File: config.mk
export PLATFORM = ihp-sg13g2
export DESIGN_NAME = apb_master_bridge
export DESIGN_NICKNAME = d
export VERILOG_FILES = /design/src/rtl/apb_master_bridge.sv
export SDC_FILE = /design/constraint.sdc
export NUM_CORES = 1
export LEC_CHECK = 0
export BUFFER_PORTS_ARGS = -buffer_cell sg13g2_buf_2
export CORE_MARGIN = 17
export CORE_UTILIZATION = 45
export DETAILED_ROUTE_END_ITERATION = 8
export PLACE_DENSITY_LB_ADDON = 0.2
export SLEW_MARGIN = 5
export SYNTH_ARGS = -nofsm -noshare
export SYNTH_HDL_FRONTEND = slang
export SYNTH_SLANG_ARGS = --single-unit
File: constraint.sdc
create_clock -name PCLK -period 1.2 [get_ports PCLK]
set_input_delay 0.36 -clock PCLK [delete_from_list [all_inputs] [get_ports PCLK]]
set_output_delay 0.36 -clock PCLK [all_outputs]
set_load 0.005 [all_outputs]
File: src/rtl/apb_master_bridge.sv
// APB initiator: takes one CPU-side command at a time and runs the SETUP/ACCESS handshake.
// Optional ACCESS timeout abort is enabled by defining APB_MASTER_TIMEOUT_EN.
module apb_master_bridge #(
    parameter int ADDR_W         = 8,
    parameter int WDATA_W        = 8,
    parameter int RDATA_W        = 32,
    parameter int TIMEOUT_CYCLES = 255
) (
    input  logic               PCLK,
    input  logic               PRESETn,
    input  logic               cmd_valid,
    output logic               cmd_ready,
    input  logic               cmd_write,
    input  logic [ADDR_W-1:0]  cmd_addr,
    input  logic [WDATA_W-1:0] cmd_wdata,
    output logic               rsp_valid,
    output logic [RDATA_W-1:0] rsp_rdata,
    output logic               rsp_err,
    output logic               PSEL,
    output logic               PENABLE,
    output logic               PWRITE,
    output logic [ADDR_W-1:0]  PADDR,
    output logic [WDATA_W-1:0] PWDATA,
    input  logic               PREADY,
    input  logic [RDATA_W-1:0] PRDATA
);

    typedef enum logic [1:0] {
        S_IDLE   = 2'd0,
        S_SETUP  = 2'd1,
        S_ACCESS = 2'd2
    } state_t;

    state_t             r_state;
    logic               r_cmd_ready;
    logic               r_rsp_valid;
    logic [RDATA_W-1:0] r_rsp_rdata;
    logic               r_psel;
    logic               r_penable;
    logic               r_pwrite;
    logic [ADDR_W-1:0]  r_paddr;
    logic [WDATA_W-1:0] r_pwdata;

`ifdef APB_MASTER_TIMEOUT_EN
    localparam int CNT_W = $clog2(TIMEOUT_CYCLES + 1);
    localparam logic [CNT_W-1:0] CNT_LAST = CNT_W'(TIMEOUT_CYCLES - 1);

    logic             r_rsp_err;
    logic [CNT_W-1:0] r_cnt;

    assign rsp_err = r_rsp_err;
`else
    logic w_unused_timeout;

    assign w_unused_timeout = (TIMEOUT_CYCLES != 0);
    assign rsp_err          = 1'b0;
`endif

    assign cmd_ready = r_cmd_ready;
    assign rsp_valid = r_rsp_valid;
    assign rsp_rdata = r_rsp_rdata;
    assign PSEL      = r_psel;
    assign PENABLE   = r_penable;
    assign PWRITE    = r_pwrite;
    assign PADDR     = r_paddr;
    assign PWDATA    = r_pwdata;

    always_ff @(posedge PCLK or negedge PRESETn) begin
        if (!PRESETn) begin
            r_state     <= S_IDLE;
            r_cmd_ready <= 1'b0;
            r_rsp_valid <= 1'b0;
            r_rsp_rdata <= '0;
            r_psel      <= 1'b0;
            r_penable   <= 1'b0;
            r_pwrite    <= 1'b0;
            r_paddr     <= '0;
            r_pwdata    <= '0;
`ifdef APB_MASTER_TIMEOUT_EN
            r_rsp_err   <= 1'b0;
            r_cnt       <= '0;
`endif
        end else begin
            r_rsp_valid <= 1'b0;
            case (r_state)
                S_IDLE: begin
                    r_cmd_ready <= 1'b1;
                    // cmd_ready is registered, so the first edge after reset only raises it
                    if (cmd_valid && r_cmd_ready) begin
                        r_pwrite    <= cmd_write;
                        r_paddr     <= cmd_addr;
                        r_pwdata    <= cmd_wdata;
                        r_psel      <= 1'b1;
                        r_cmd_ready <= 1'b0;
                        r_state     <= S_SETUP;
                    end
                end
                S_SETUP: begin
                    r_penable <= 1'b1;
`ifdef APB_MASTER_TIMEOUT_EN
                    r_cnt     <= '0;
`endif
                    r_state   <= S_ACCESS;
                end
                S_ACCESS: begin
                    // PREADY is checked first so it wins on the last counted cycle
                    if (PREADY) begin
                        r_psel      <= 1'b0;
                        r_penable   <= 1'b0;
                        r_rsp_valid <= 1'b1;
                        r_rsp_rdata <= r_pwrite ? '0 : PRDATA;
`ifdef APB_MASTER_TIMEOUT_EN
                        r_rsp_err   <= 1'b0;
`endif
                        r_cmd_ready <= 1'b1;
                        r_state     <= S_IDLE;
                    end
`ifdef APB_MASTER_TIMEOUT_EN
                    else if (r_cnt == CNT_LAST) begin
                        r_psel      <= 1'b0;
                        r_penable   <= 1'b0;
                        r_rsp_valid <= 1'b1;
                        r_rsp_rdata <= '0;
                        r_rsp_err   <= 1'b1;
                        r_cmd_ready <= 1'b1;
                        r_state     <= S_IDLE;
                    end else begin
                        r_cnt <= r_cnt + CNT_W'(1);
                    end
`endif
                end
                default: r_state <= S_IDLE;
            endcase
        end
    end

endmodule

## Word level (Yosys, flattened, before mapping)

Cells that the tools add are included.

- Flip-flop bits (word level): 55
- Bits in latches: 0
- Memory bits (writable): 0
- ROM bits: 0
- Input port bits: 53
- Output and inout bits: 54
- Logic and storage cells: 36
- Memories: 0

- $add $sub $neg: 0
- Multiply operators: 0
- Divide/modulo/power cells: 0
- $lt $le $gt $ge: 0
- Eq/ne operators: 4
- Shifts and indexed selects: 0
- Multiplexer cells: 13
- Bitwise operators: 0
- Reduce and logical (&&, ||, !) cells: 10

Operators with widths:

| cell | count |
|---|---|
| $mux W32 | 1 |
| $reduce_and A2 Y1 | 5 |
| $mux W1 | 6 |
| $pmux W1 S2 | 3 |
| $pmux W2 S3 | 1 |
| $mux W2 | 2 |
| $ne A2 B2 Y1 const B | 2 |
| $reduce_bool A2 Y1 | 2 |
| $reduce_and A3 Y1 | 1 |
| $eq A2 B1 Y1 const B | 1 |
| $eq A2 B2 Y1 const B | 1 |
| $logic_not A2 Y1 | 1 |
| $logic_and A1 B1 Y1 | 1 |

## Logic depth before layout (Yosys ltp)

Gate-level depths: netlist of the first run.

- Depth in word-level cells: 3
- Depth in mapped cells: 5
- Gate-level depth less buffers: 3

## Worst setup path after synthesis of the first run

OpenSTA, ideal clock, no wires.

- Path type: input to register
- Start point: input cmd_valid
- End point: register r_pwrite (netlist: PWRITE)
- Library setup time: 0.122 ns
- Data arrival time: 0.814 ns
- Required time: 1.078 ns
- Slack: 0.264 ns
- Stages on the path: 4
- Cell sequence: nand2_1 nor3_2 buf_2 mux2_1

- Word-level cells in the longest chain between the ends: 2

RTL lines:

| item | RTL line | text |
|---|---|---|
| from (decl) | 11 | `input logic cmd_valid,` |
| $logic_and A1 B1 Y1 | 89 | `if (cmd_valid && r_cmd_ready) begin` |
| $reduce_and A2 Y1 (no line) | - |  |
| to (signal assigned) | 90 | `r_pwrite <= cmd_write;` |
| to (decl) | 40 | `logic r_pwrite;` |

No other way between the ends.
A chain may end at the register's enable or synchronous reset.

## Final worst setup path of the first run

- Start point: register r_state[1]
- End point: register r_rsp_rdata[17] (netlist: rsp_rdata[17])

- Word-level cells in the longest chain between the ends: 2

RTL lines:

| item | RTL line | text |
|---|---|---|
| from (decl) | 34 | `state_t r_state;` |
| from (signal assigned) | 70 | `r_state <= S_IDLE;` |
| from (signal assigned) | 95 | `r_state <= S_SETUP;` |
| from (signal assigned) | 103 | `r_state <= S_ACCESS;` |
| $eq A2 B2 Y1 | 85 | `case (r_state)` |
| $reduce_and A2 Y1 (no line) | - |  |
| to (signal assigned) | 111 | `r_rsp_rdata <= r_pwrite ? '0 : PRDATA;` |
| to (decl) | 37 | `logic [RDATA_W-1:0] r_rsp_rdata;` |

No other way between the ends.

==> impl_metrics.sql, run 1 <==
INSERT INTO impl_metrics (metric_group, metric, value, unit) VALUES
('detailed_routing', 'drt_iter0_drc', '87', ''),
('timing', 'skew', '0.00529', 'ns'),
('layout', 'num_antenna_cells', '0', ''),
('layout', 'drive_above_1_share', '0.375', ''),
('timing', 'post-route-worst-setup-slack', '0.237', 'ns'),
('timing', 'setup_total_negative_slack', '0', 'ns'),
('layout', 'design.final.nets', '387', ''),
('layout', 'area_growth', '29.8', '%'),
('timing', 'worst_pin_slew', '0.198', 'ns'),
('timing', 'finalSetupViolCount', '0', ''),
('floorplan', 'core_region_area', '8620', 'sq um'),
('detailed_routing', 'drt-pass1-iter-count', '4', ''),
('detailed_routing', 'route.detailed.wl_per_inst', '24.4', 'um'),
('timing', 'grt_setup_unrepaired', 'false', ''),
('timing', 'max-slew-margin-rel', '0.921', ''),
('floorplan', 'initial_utilization', '0.477', ''),
('clock_network', 'cts_made_buffers', '9', ''),
('layout', 'layout_commonest_cell', 'buf_2', ''),
('run_status', 'run_status', 'completed', ''),
('global_routing', 'globalRouteOverflowTotal', '0', ''),
('global_routing', 'via_count_of_the_first_global_routing_pass', '1915', ''),
('clock_network', 'clock-root-buffer', 'buf_4', ''),
('setup_path', 'reg2reg_from', 'r_state[1]$_DFFE_PN0P_', ''),
('global_routing', 'grt_use_total', '0.0681', ''),
('timing', 'drv_fanout', '0', ''),
('min_path', 'worst_hold_path_type', 'reg2reg', ''),
('detailed_routing', 'ant_nets', '0', ''),
('placed_design', 'placed_cells', '323', ''),
('synth', 'postSynthNetCount', '252', ''),
('placed_design', 'hpwl', '6850', 'um'),
('placed_design', 'io_buffers', '105', ''),
('detailed_routing', 'vias_per_std_cell', '5.15', ''),
('synth', 'summed_instance_area_of_the_synthesized_netlist', '4110', 'sq um'),
('synth', 'yosys.cell_types.count', '16', ''),
('clock_network', 'tritoncts', 'done', ''),
('clock_network', 'cts_max_path_buffers', '2', ''),
('clock_network', 'ctsResizeCount', '0', ''),
('min_path', 'worstHoldStart', 'rsp_rdata[12]$_DFFE_PN0P_', ''),
('layout', 'commonest_non_fill_non_tap_cells_in_the_layout', 'buf_2, dfrbpq_1, nand2b_1, o21ai_1, nand2_1', ''),
('floorplan', 'well_tap_count', '0', ''),
('detailed_routing', 'vias', '1716', ''),
('global_routing', 'antenna_found_initial', '0', ''),
('floorplan', 'die_y', '130', 'um'),
('timing', 'max_freq', '1040', 'MHz'),
('layout', 'final.fill_count', '452', ''),
('timing', 'layout_min_cycle_time', '0.963', 'ns'),
('synth', 'synth_seq_cells', '55', ''),
('clock_network', 'cts_hold_buf', '0', ''),
('clock_network', 'worst_skew_pair.late_latency', '0.23', 'ns'),
('power_and_ir_drop', 'power.total', '6490', 'uW'),
('clock_network', 'cts.repair_timing.setup_buffer_count', '0', ''),
('placed_design', 'finalWeightedCongestion', '0.546', ''),
('floorplan', 'rows', '24', ''),
('floorplan', 'design.die.area', '16800', 'sq um'),
('setup_path', 'cp_data_arrival_time', '1.07', 'ns'),
('timing', 'slew_violations', '0', ''),
('setup_path', 'path_depth_of_the_worst_reg2reg_path', '5', ''),
('synth', 'synth.yosys.seq_area_share', '0.656', ''),
('min_path', 'min_to', 'rsp_rdata[12]$_DFFE_PN0P_', ''),
('detailed_routing', 'drcViolationCount', '0', ''),
('power_and_ir_drop', 'ir_drop', '23.3', 'mV'),
('timing', 'timing.hold.ws', '0.284', 'ns'),
('min_path', 'worst_hold_path.num_cells', '2', ''),
('clock_network', 'cts.sinks', '55', ''),
('timing', 'final-hold-violation-count', '0', ''),
('setup_path', 'worstPathRequired', '1.31', 'ns'),
('setup_path', 'reg2reg_slack', '0.24', 'ns'),
('setup_path', 'critPathKind', 'reg2reg', ''),
('global_routing', 'global_route_wire_length_before_repair', '12300', 'um'),
('global_routing', 'largest_net_degree_at_the_start_of_global_routing', '9', ''),
('synth', 'synthesis.yosys.warnings', '1', '');
worst max path at each step:
stage / slack [ns] / end / from / cells past startpoint
6_report: 0.24 / rsp_rdata[17]$_DFFE_PN0P_ / r_state[1]$_DFFE_PN0P_ / 5
5_1_grt: 0.12 / rsp_rdata[14]$_DFFE_PN0P_ / r_state[1]$_DFFE_PN0P_ / 4
4_1_cts: 0.22 / PWRITE / PWRITE$_DFFE_PN0P_ / 1
3_5_place_dp: 0.09 / rsp_rdata[17]$_DFFE_PN0P_ / PREADY / 6
3_3_place_gp: 0.14 / rsp_rdata[14]$_DFFE_PN0P_ / PREADY / 5
2_1_floorplan: 0.26 / PWRITE$_DFFE_PN0P_ / cmd_valid / 4
layout make-up:
class                   instances  area [sq um]  share of cell area
clock inverters                 1          5.44             0.00102
repair buffers                137          1220               0.229
flip-flops and latches         55          2690               0.505
inverters                       4          21.8             0.00408
tie cells                       1          7.26             0.00136
multi-input cells             126          1260               0.235
clock buffers                   9           131              0.0245
worst max-delay path: stages (launching register included):
cell and delay (ns):
dfrbpq_1 0.27, nand3b_1 0.17, buf_1 0.14, buf_1 0.15, nand2_1 0.07, o21ai_1 0.04
sequential cells by signal, summed over array words and instances, names as in the netlist:
signal / count
rsp_valid: 1
cmd_ready: 1
rsp_rdata: 32
PENABLE: 1
PADDR: 8
PWDATA: 8
PWRITE: 1
PSEL: 1
r_state: 2
layer usage:
layer,wire (um),track usage
Metal3,3800,0.116
Metal2,4200,0.161
Metal4,112,0
Metal5,0,0
cells in the mapped netlist:
master,number,area [sq um]
dfrbpq_1,55,2690
nand2b_1,35,318
buf_1,5,36.3
buf_4,4,58.1
inv_1,4,21.8
mux2_1,17,308
a22oi_1,1,10.8
o21ai_1,34,308
nor2_1,1,7.26
tielo,1,7.26
nand2_1,33,240
nand3b_1,2,25.4
buf_2,4,36.3
a21o_1,1,12.7
a21oi_1,1,9.07
nor3_2,1,16.3
cell families (layout without fill, tap and decap cells):
logic type / count (synthesis) / after routing / synth area share
flops: 55 / 55 / 0.656
simple gates: 72 / 72 / 0.147
mux: 17 / 17 / 0.0751
other cells: 1 / 1 / 0.00177
buf+inv: 17 / 151 / 0.0371
compound gates: 37 / 37 / 0.0830
metrics by stage:
step | util | instance area [sq um]
after CTS | 0.619 | 5330
final | 0.619 | 5330
after global routing | 0.619 | 5330
after floorplan | - | 4110
after global placement | 0.603 | 5200
after detailed placement | 0.603 | 5200
power breakdown:
part / switching (uW) / internal, uW / total [uW]
Clock: 342 / 279 / 620
Sequential: 322 / 3720 / 4040
Combinational: 755 / 1080 / 1830
Total: 1420 / 5080 / 6490
Power figures use the tool's default switching activity.
==> inputs of run 2 (changes only) <==
==> constraint.sdc (replaced) <==
create_clock -name PCLK -period 0.9 [get_ports PCLK]
set_input_delay 0.27 -clock PCLK [delete_from_list [all_inputs] [get_ports PCLK]]
set_output_delay 0.27 -clock PCLK [all_outputs]
set_load 0.005 [all_outputs]
==> impl_metrics.sql, run 2 (synthesis gave the netlist of run 1 again) <==
INSERT INTO impl_metrics (metric_group, metric, value, unit) VALUES
('run_status', 'run_status', 'completed', ''),
('timing', 'max_freq', '1160', 'MHz'),
('timing', 'worst_pin_slew', '0.127', 'ns'),
('power_and_ir_drop', 'p_per_area', '1590', 'nW/um^2'),
('detailed_routing', 'vias', '1724', ''),
('detailed_routing', 'drt_iter0_drc', '49', ''),
('global_routing', 'via_count_of_the_first_global_routing_pass', '1913', ''),
('timing', 'slew_violations', '0', ''),
('timing', 'skew', '0.00174', 'ns'),
('floorplan', 'die_w', '130', 'um'),
('floorplan', 'die_y', '130', 'um'),
('placed_design', 'placed_cells', '327', ''),
('clock_network', 'cts_made_buffers', '9', ''),
('clock_network', 'cts_htree_levels', '3', ''),
('detailed_routing', 'drcViolationCount', '0', ''),
('floorplan', 'initial_utilization', '0.477', ''),
('detailed_routing', 'routedLengthmetal2', '4550', 'um'),
('global_routing', 'antenna_found_initial', '0', ''),
('setup_path', 'worst-path-max-fanout', '8', ''),
('timing', 'final-hold-violation-count', '0', ''),
('clock_network', 'worst_skew_pair.late_latency', '0.23', 'ns'),
('timing', 'timing.hold.ws', '0.215', 'ns'),
('layout', 'commonest_non_fill_non_tap_cells_in_the_layout', 'buf_2, dfrbpq_1, nand2b_1, o21ai_1, nand2_1', ''),
('timing', 'max-slew-margin-rel', '0.950', ''),
('placed_design', 'place_ws', '-0.0845', 'ns'),
('detailed_routing', 'metal4RoutedLength', '25', 'um'),
('floorplan', 'rows', '24', ''),
('clock_network', 'cts_max_path_buffers', '2', ''),
('flow_run', 'drv_cap', '0', ''),
('clock_network', 'cts_hold_buf', '0', ''),
('detailed_routing', 'route.detailed.wl_per_inst', '24.0', 'um'),
('timing', 'layout_min_cycle_time', '0.865', 'ns'),
('placed_design', 'dpl_cell_area', '5360', 'sq um'),
('timing', 'grt_setup_unrepaired', 'true', ''),
('power_and_ir_drop', 'ir_drop', '23.9', 'mV'),
('layout', 'design.final.nets', '398', ''),
('timing', 'fraction_of_the_cycle_the_final_worst_path_needs', '0.961', ''),
('placed_design', 'hpwl', '6810', 'um'),
('timing', 'post-route-worst-setup-slack', '0.0351', 'ns'),
('clock_network', 'cts.sinks', '55', ''),
('clock_network', 'clk_pin_slew_worst_paths', '0.05', 'ns'),
('clock_network', 'tritoncts', 'done', ''),
('detailed_routing', 'maxUsedRoutingLayer', 'Metal4', ''),
('layout', 'layout_commonest_cell', 'buf_2', ''),
('power_and_ir_drop', 'power.static_leakage', '0.227', 'uW'),
('detailed_routing', 'drt-pass1-iter-count', '4', ''),
('global_routing', 'global_route_wire_length_before_repair', '12200', 'um'),
('detailed_routing', 'vias_per_std_cell', '5.01', ''),
('global_routing', 'largest_net_degree_at_the_start_of_global_routing', '9', ''),
('layout', 'num_antenna_cells', '0', ''),
('layout', 'max_ffs_per_register', '32', ''),
('setup_path', 'critPathKind', 'reg2reg', ''),
('layout', 'drive_above_1_share', '0.395', ''),
('power_and_ir_drop', 'power.total', '8840', 'uW'),
('setup_path', 'cp_data_arrival_time', '0.98', 'ns'),
('setup_path', 'worstPathRequired', '1.01', 'ns'),
('detailed_routing', 'metal3_length', '3670', 'um'),
('timing', 'drv_fanout', '0', ''),
('floorplan', 'well_tap_count', '0', ''),
('clock_network', 'clock-root-buffer', 'buf_4', ''),
('layout', 'area_growth', '35.3', '%'),
('floorplan', 'pin_count', '107', ''),
('placed_design', 'io_buffers', '105', ''),
('min_path', 'worst_hold_path_type', 'in2reg', ''),
('detailed_routing', 'route.final.wire_length', '8250', 'um'),
('layout', 'layout.cells.non_filler', '344', ''),
('global_routing', 'globalRouteOverflowTotal', '0', ''),
('setup_path', 'critical_path.endpoint_type', 'flop', ''),
('floorplan', 'design.die.area', '16800', 'sq um'),
('layout', 'postLayoutCellArea', '5560', 'sq um'),
('placed_design', 'finalWeightedCongestion', '0.539', ''),
('setup_path', 'timing.critical_path.from_type', 'flop', ''),
('timing', 'finalSetupViolCount', '0', ''),
('global_routing', 'grt_use_total', '0.0675', ''),
('floorplan', 'core_region_area', '8620', 'sq um'),
('detailed_routing', 'ant_nets', '0', '');
## run 2: worst paths after layout
kind,to,slack (ns),cells past startpoint,startpoint
max in group asynchronous,PADDR[2]$_DFFE_PN0P_,0.38,3,PRESETn
min in group asynchronous,PADDR[1]$_DFFE_PN0P_,0.27,1,PRESETn
setup / recovery,PWDATA[7]$_DFFE_PN0P_,0.04,4,cmd_ready$_DFFE_PN0P_
hold / removal,rsp_rdata[17]$_DFFE_PN0P_,0.21,3,PRDATA[17]
setup reg to reg,PWDATA[7]$_DFFE_PN0P_,0.04,4,cmd_ready$_DFFE_PN0P_
hold reg to reg,rsp_rdata[29]$_DFFE_PN0P_,0.29,2,rsp_rdata[29]$_DFFE_PN0P_
## run 2: repair_timing
| item | CTS | global route |
|---|---|---|
| pin swaps | 0 | 1 |
| gates resized for setup | 3 | 4 |
| setup buffers | 0 | 7 |
| setup endpoints to repair | 6 | 44 |
## run 2: cell type report
| cell class | count | area, sq um |
|---|---|---|
| Timing Repair Buffer | 148 | 1440 |
| Multi-Input combinational cell | 126 | 1260 |
| Inverter | 4 | 21.8 |
| Clock buffer | 9 | 131 |
| Sequential cell | 55 | 2700 |
| Tie cell | 1 | 7.26 |
| Clock inverter | 1 | 5.44 |
| Fill cell | 455 | 3060 |
## run 2: where the power goes
group,switching [uW],internal (uW)
combinational,1080,1570
sequential,383,4970
clock,466,372
total,1930,6910
## run 2: worst max-delay path, cell delays in order, from the launching register on
cell      delay (ns)
dfrbpq_1        0.21
nand2_1         0.08
nor3_2          0.12
buf_4           0.17
mux2_1          0.17
## run 2: through the flow
step,TNS [ns],utilization
after global routing,-0.111,0.645
final,0,0.645
after global placement,-0.580,0.621
after detailed placement,-2.43,0.621
after CTS,0,0.638
after floorplan,0,-
## run 2: per-layer routing
layer   up-vias  track usage
Metal5        -            0
Metal2      730        0.168
Metal1      988            -
Metal3        6        0.109
Metal4        0            0
==> inputs of run 3 (changes only) <==
--- a/config.mk
+++ b/config.mk
@@ -8,8 +8,9 @@
 export BUFFER_PORTS_ARGS = -buffer_cell sg13g2_buf_2
 export CORE_MARGIN = 17
 export CORE_UTILIZATION = 45
+export CTS_CLUSTER_SIZE = 5
 export DETAILED_ROUTE_END_ITERATION = 8
-export PLACE_DENSITY_LB_ADDON = 0.2
+export PLACE_DENSITY = 0.88
 export SLEW_MARGIN = 5
 export SYNTH_ARGS = -nofsm -noshare
 export SYNTH_HDL_FRONTEND = slang
==> impl_metrics.sql, run 3 (synthesis gave the netlist of run 1 again) <==
INSERT INTO impl_metrics (metric_group, metric, value, unit) VALUES
('layout', 'drive_above_1_share', '0.401', ''),
('placed_design', 'hpwl', '7180', 'um'),
('setup_path', 'critPathKind', 'reg2reg', ''),
('placed_design', 'io_buffers', '105', ''),
('setup_path', 'reg2reg_slack', '0.05', 'ns'),
('clock_network', 'cts_made_buffers', '9', ''),
('floorplan', 'rows', '24', ''),
('floorplan', 'well_tap_count', '0', ''),
('global_routing', 'largest_net_degree_at_the_start_of_global_routing', '9', ''),
('timing', 'worst_pin_slew', '0.131', 'ns'),
('placed_design', 'finalWeightedCongestion', '0.537', ''),
('timing', 'drv_fanout', '0', ''),
('clock_network', 'clock-root-buffer', 'buf_4', ''),
('clock_network', 'cts_max_path_buffers', '2', ''),
('setup_path', 'worst_path_max_delay_cell', 'dfrbpq_1', ''),
('run_status', 'run_status', 'completed', ''),
('power_and_ir_drop', 'power.static_leakage', '0.232', 'uW'),
('setup_path', 'timing.critical_path.cells', 'nand2_1, nor3_2, buf_4, mux2_1', ''),
('global_routing', 'antenna_found_initial', '0', ''),
('min_path', 'worst_hold_path_type', 'in2reg', ''),
('detailed_routing', 'drt-pass1-iter-count', '4', ''),
('global_routing', 'via_count_of_the_first_global_routing_pass', '1898', ''),
('layout', 'num_antenna_cells', '0', ''),
('detailed_routing', 'drt_iter0_drc', '81', ''),
('setup_path', 'worstPathRequired', '1.01', 'ns'),
('floorplan', 'pin_count', '107', ''),
('layout', 'commonest_non_fill_non_tap_cells_in_the_layout', 'buf_2, dfrbpq_1, nand2b_1, o21ai_1, nand2_1', ''),
('setup_path', 'endpoint', 'PADDR[3]$_DFFE_PN0P_', ''),
('floorplan', 'die_w', '130', 'um'),
('detailed_routing', 'route.detailed.wl_per_inst', '24.8', 'um'),
('floorplan', 'die_y', '130', 'um'),
('flow_run', 'drv_cap', '0', ''),
('setup_path', 'cp_data_arrival_time', '0.96', 'ns'),
('clock_network', 'cts_hold_buf', '0', ''),
('layout', 'max_ffs_per_register', '32', ''),
('timing', 'final-hold-violation-count', '0', ''),
('floorplan', 'core_region_area', '8620', 'sq um'),
('timing', 'grt_setup_unrepaired', 'true', ''),
('timing', 'max_freq', '1170', 'MHz'),
('setup_path', 'critical_path.endpoint_type', 'flop', ''),
('detailed_routing', 'route.final.wire_length', '8410', 'um'),
('detailed_routing', 'ant_nets', '0', ''),
('floorplan', 'initial_utilization', '0.477', ''),
('setup_path', 'max_stage_delay', '0.21', 'ns'),
('layout', 'final.fill_count', '448', ''),
('setup_path', 'destination_of_the_worst_register_to_register_timing_path', 'PADDR[3]$_DFFE_PN0P_', ''),
('clock_network', 'worst_skew_pair.late_latency', '0.22', 'ns'),
('placed_design', 'place_ws', '-0.0568', 'ns'),
('global_routing', 'globalRouteOverflowTotal', '0', ''),
('layout', 'design.final.nets', '393', ''),
('timing', 'finalSetupViolCount', '0', ''),
('timing', 'post-route-worst-setup-slack', '0.0476', 'ns'),
('timing', 'setup_total_negative_slack', '0', 'ns'),
('power_and_ir_drop', 'p_per_area', '1610', 'nW/um^2'),
('power_and_ir_drop', 'ir_drop', '19.2', 'mV'),
('clock_network', 'cts_htree_levels', '3', ''),
('timing', 'fraction_of_the_cycle_the_final_worst_path_needs', '0.947', ''),
('clock_network', 'tritoncts', 'done', ''),
('detailed_routing', 'vias', '1716', ''),
('setup_path', 'worst-path-max-fanout', '8', ''),
('clock_network', 'cts.sinks', '55', ''),
('setup_path', 'timing.critical_path.from_type', 'flop', ''),
('global_routing', 'grt_use_total', '0.0686', ''),
('timing', 'skew', '0.00390', 'ns'),
('detailed_routing', 'vias_per_std_cell', '5.06', ''),
('timing', 'slew_violations', '0', ''),
('min_path', 'worstHoldStart', 'PRDATA[29]', ''),
('global_routing', 'global_route_wire_length_before_repair', '12600', 'um'),
('timing', 'layout_min_cycle_time', '0.852', 'ns'),
('detailed_routing', 'drcViolationCount', '0', ''),
('floorplan', 'design.die.area', '16800', 'sq um'),
('layout', 'layout_commonest_cell', 'buf_2', ''),
('clock_network', 'clk_pin_slew_worst_paths', '0.05', 'ns'),
('timing', 'max-slew-margin-rel', '0.948', ''),
('layout', 'area_growth', '32.8', '%'),
('setup_path', 'path_depth_of_the_worst_reg2reg_path', '4', ''),
('setup_path', 'reg2reg_from', 'cmd_ready$_DFFE_PN0P_', ''),
('setup_path', 'critical_path.startpoint', 'cmd_ready$_DFFE_PN0P_', '');
[run 3: cell types whose count changed in the layout (fill, tap and decap cells not counted), sizes merged]
| cell | before | now |
|---|---|---|
| buf | 157 | 152 |
[run 3: power by group]
group          switching, uW  internal (uW)
sequential               409           4970
combinational           1060           1500
clock                    468            372
[run 3: worst min path at each step]
stage	to	slack, ns	cells past startpoint
5_1_grt	rsp_rdata[21]$_DFFE_PN0P_	0.20	3
3_5_place_dp	rsp_rdata[29]$_DFFE_PN0P_	0.28	2
3_3_place_gp	rsp_rdata[20]$_DFFE_PN0P_	0.27	2
4_1_cts	rsp_rdata[29]$_DFFE_PN0P_	0.21	3
6_report	rsp_rdata[29]$_DFFE_PN0P_	0.22	3
2_1_floorplan	rsp_rdata[0]$_DFFE_PN0P_	0.27	2
[run 3: final cells by class]
type | instances | area, sq um | area share
multi-input cells | 126 | 1260 | 0.230
tie cells | 1 | 7.26 | 0.00133
clock buffers | 9 | 131 | 0.0239
clock inverters | 1 | 5.44 | 0.000997
inverters | 4 | 21.8 | 0.00399
repair buffers | 143 | 1340 | 0.246
flip-flops and latches | 55 | 2700 | 0.494
[run 3: repair_timing]
action,4_1_cts,5_1_grt
endpoints found under the hold margin,0,0
gates resized for setup,1,1
endpoints found under the setup margin,1,13
setup buffers,0,0
pin swaps,0,0
[run 3: through the flow]
| step | instance area, sq um | power (uW) | hold slack [ns] | std cells | utilization |
|---|---|---|---|---|---|
| 5_1_grt | 5460 | 9250 | 0.199 | 339 | 0.633 |
| 2_1_floorplan | 4110 | 6580 | 0.270 | 199 | - |
| 6_report | 5460 | 8770 | 0.215 | 339 | 0.633 |
| 3_3_place_gp | 5320 | 7910 | 0.269 | 329 | 0.617 |
| 3_5_place_dp | 5320 | 8030 | 0.275 | 329 | 0.617 |
| 4_1_cts | 5460 | 8870 | 0.206 | 339 | 0.633 |
[run 3: critical path, delay by kind of cell (launching register included)]
family / cells / cell delay, ns
DFF: 1 / 0.21
and+or+nand+nor: 2 / 0.20
buffers and inverters: 1 / 0.16
muxes: 1 / 0.17
[run 3: per-layer routing]
metal   up-vias  track usage  wire length, um
Metal4        0            0               52
Metal2      732        0.182             4820
Metal3       11        0.102             3530
Metal1      973            -                -
Metal5        -            0                0
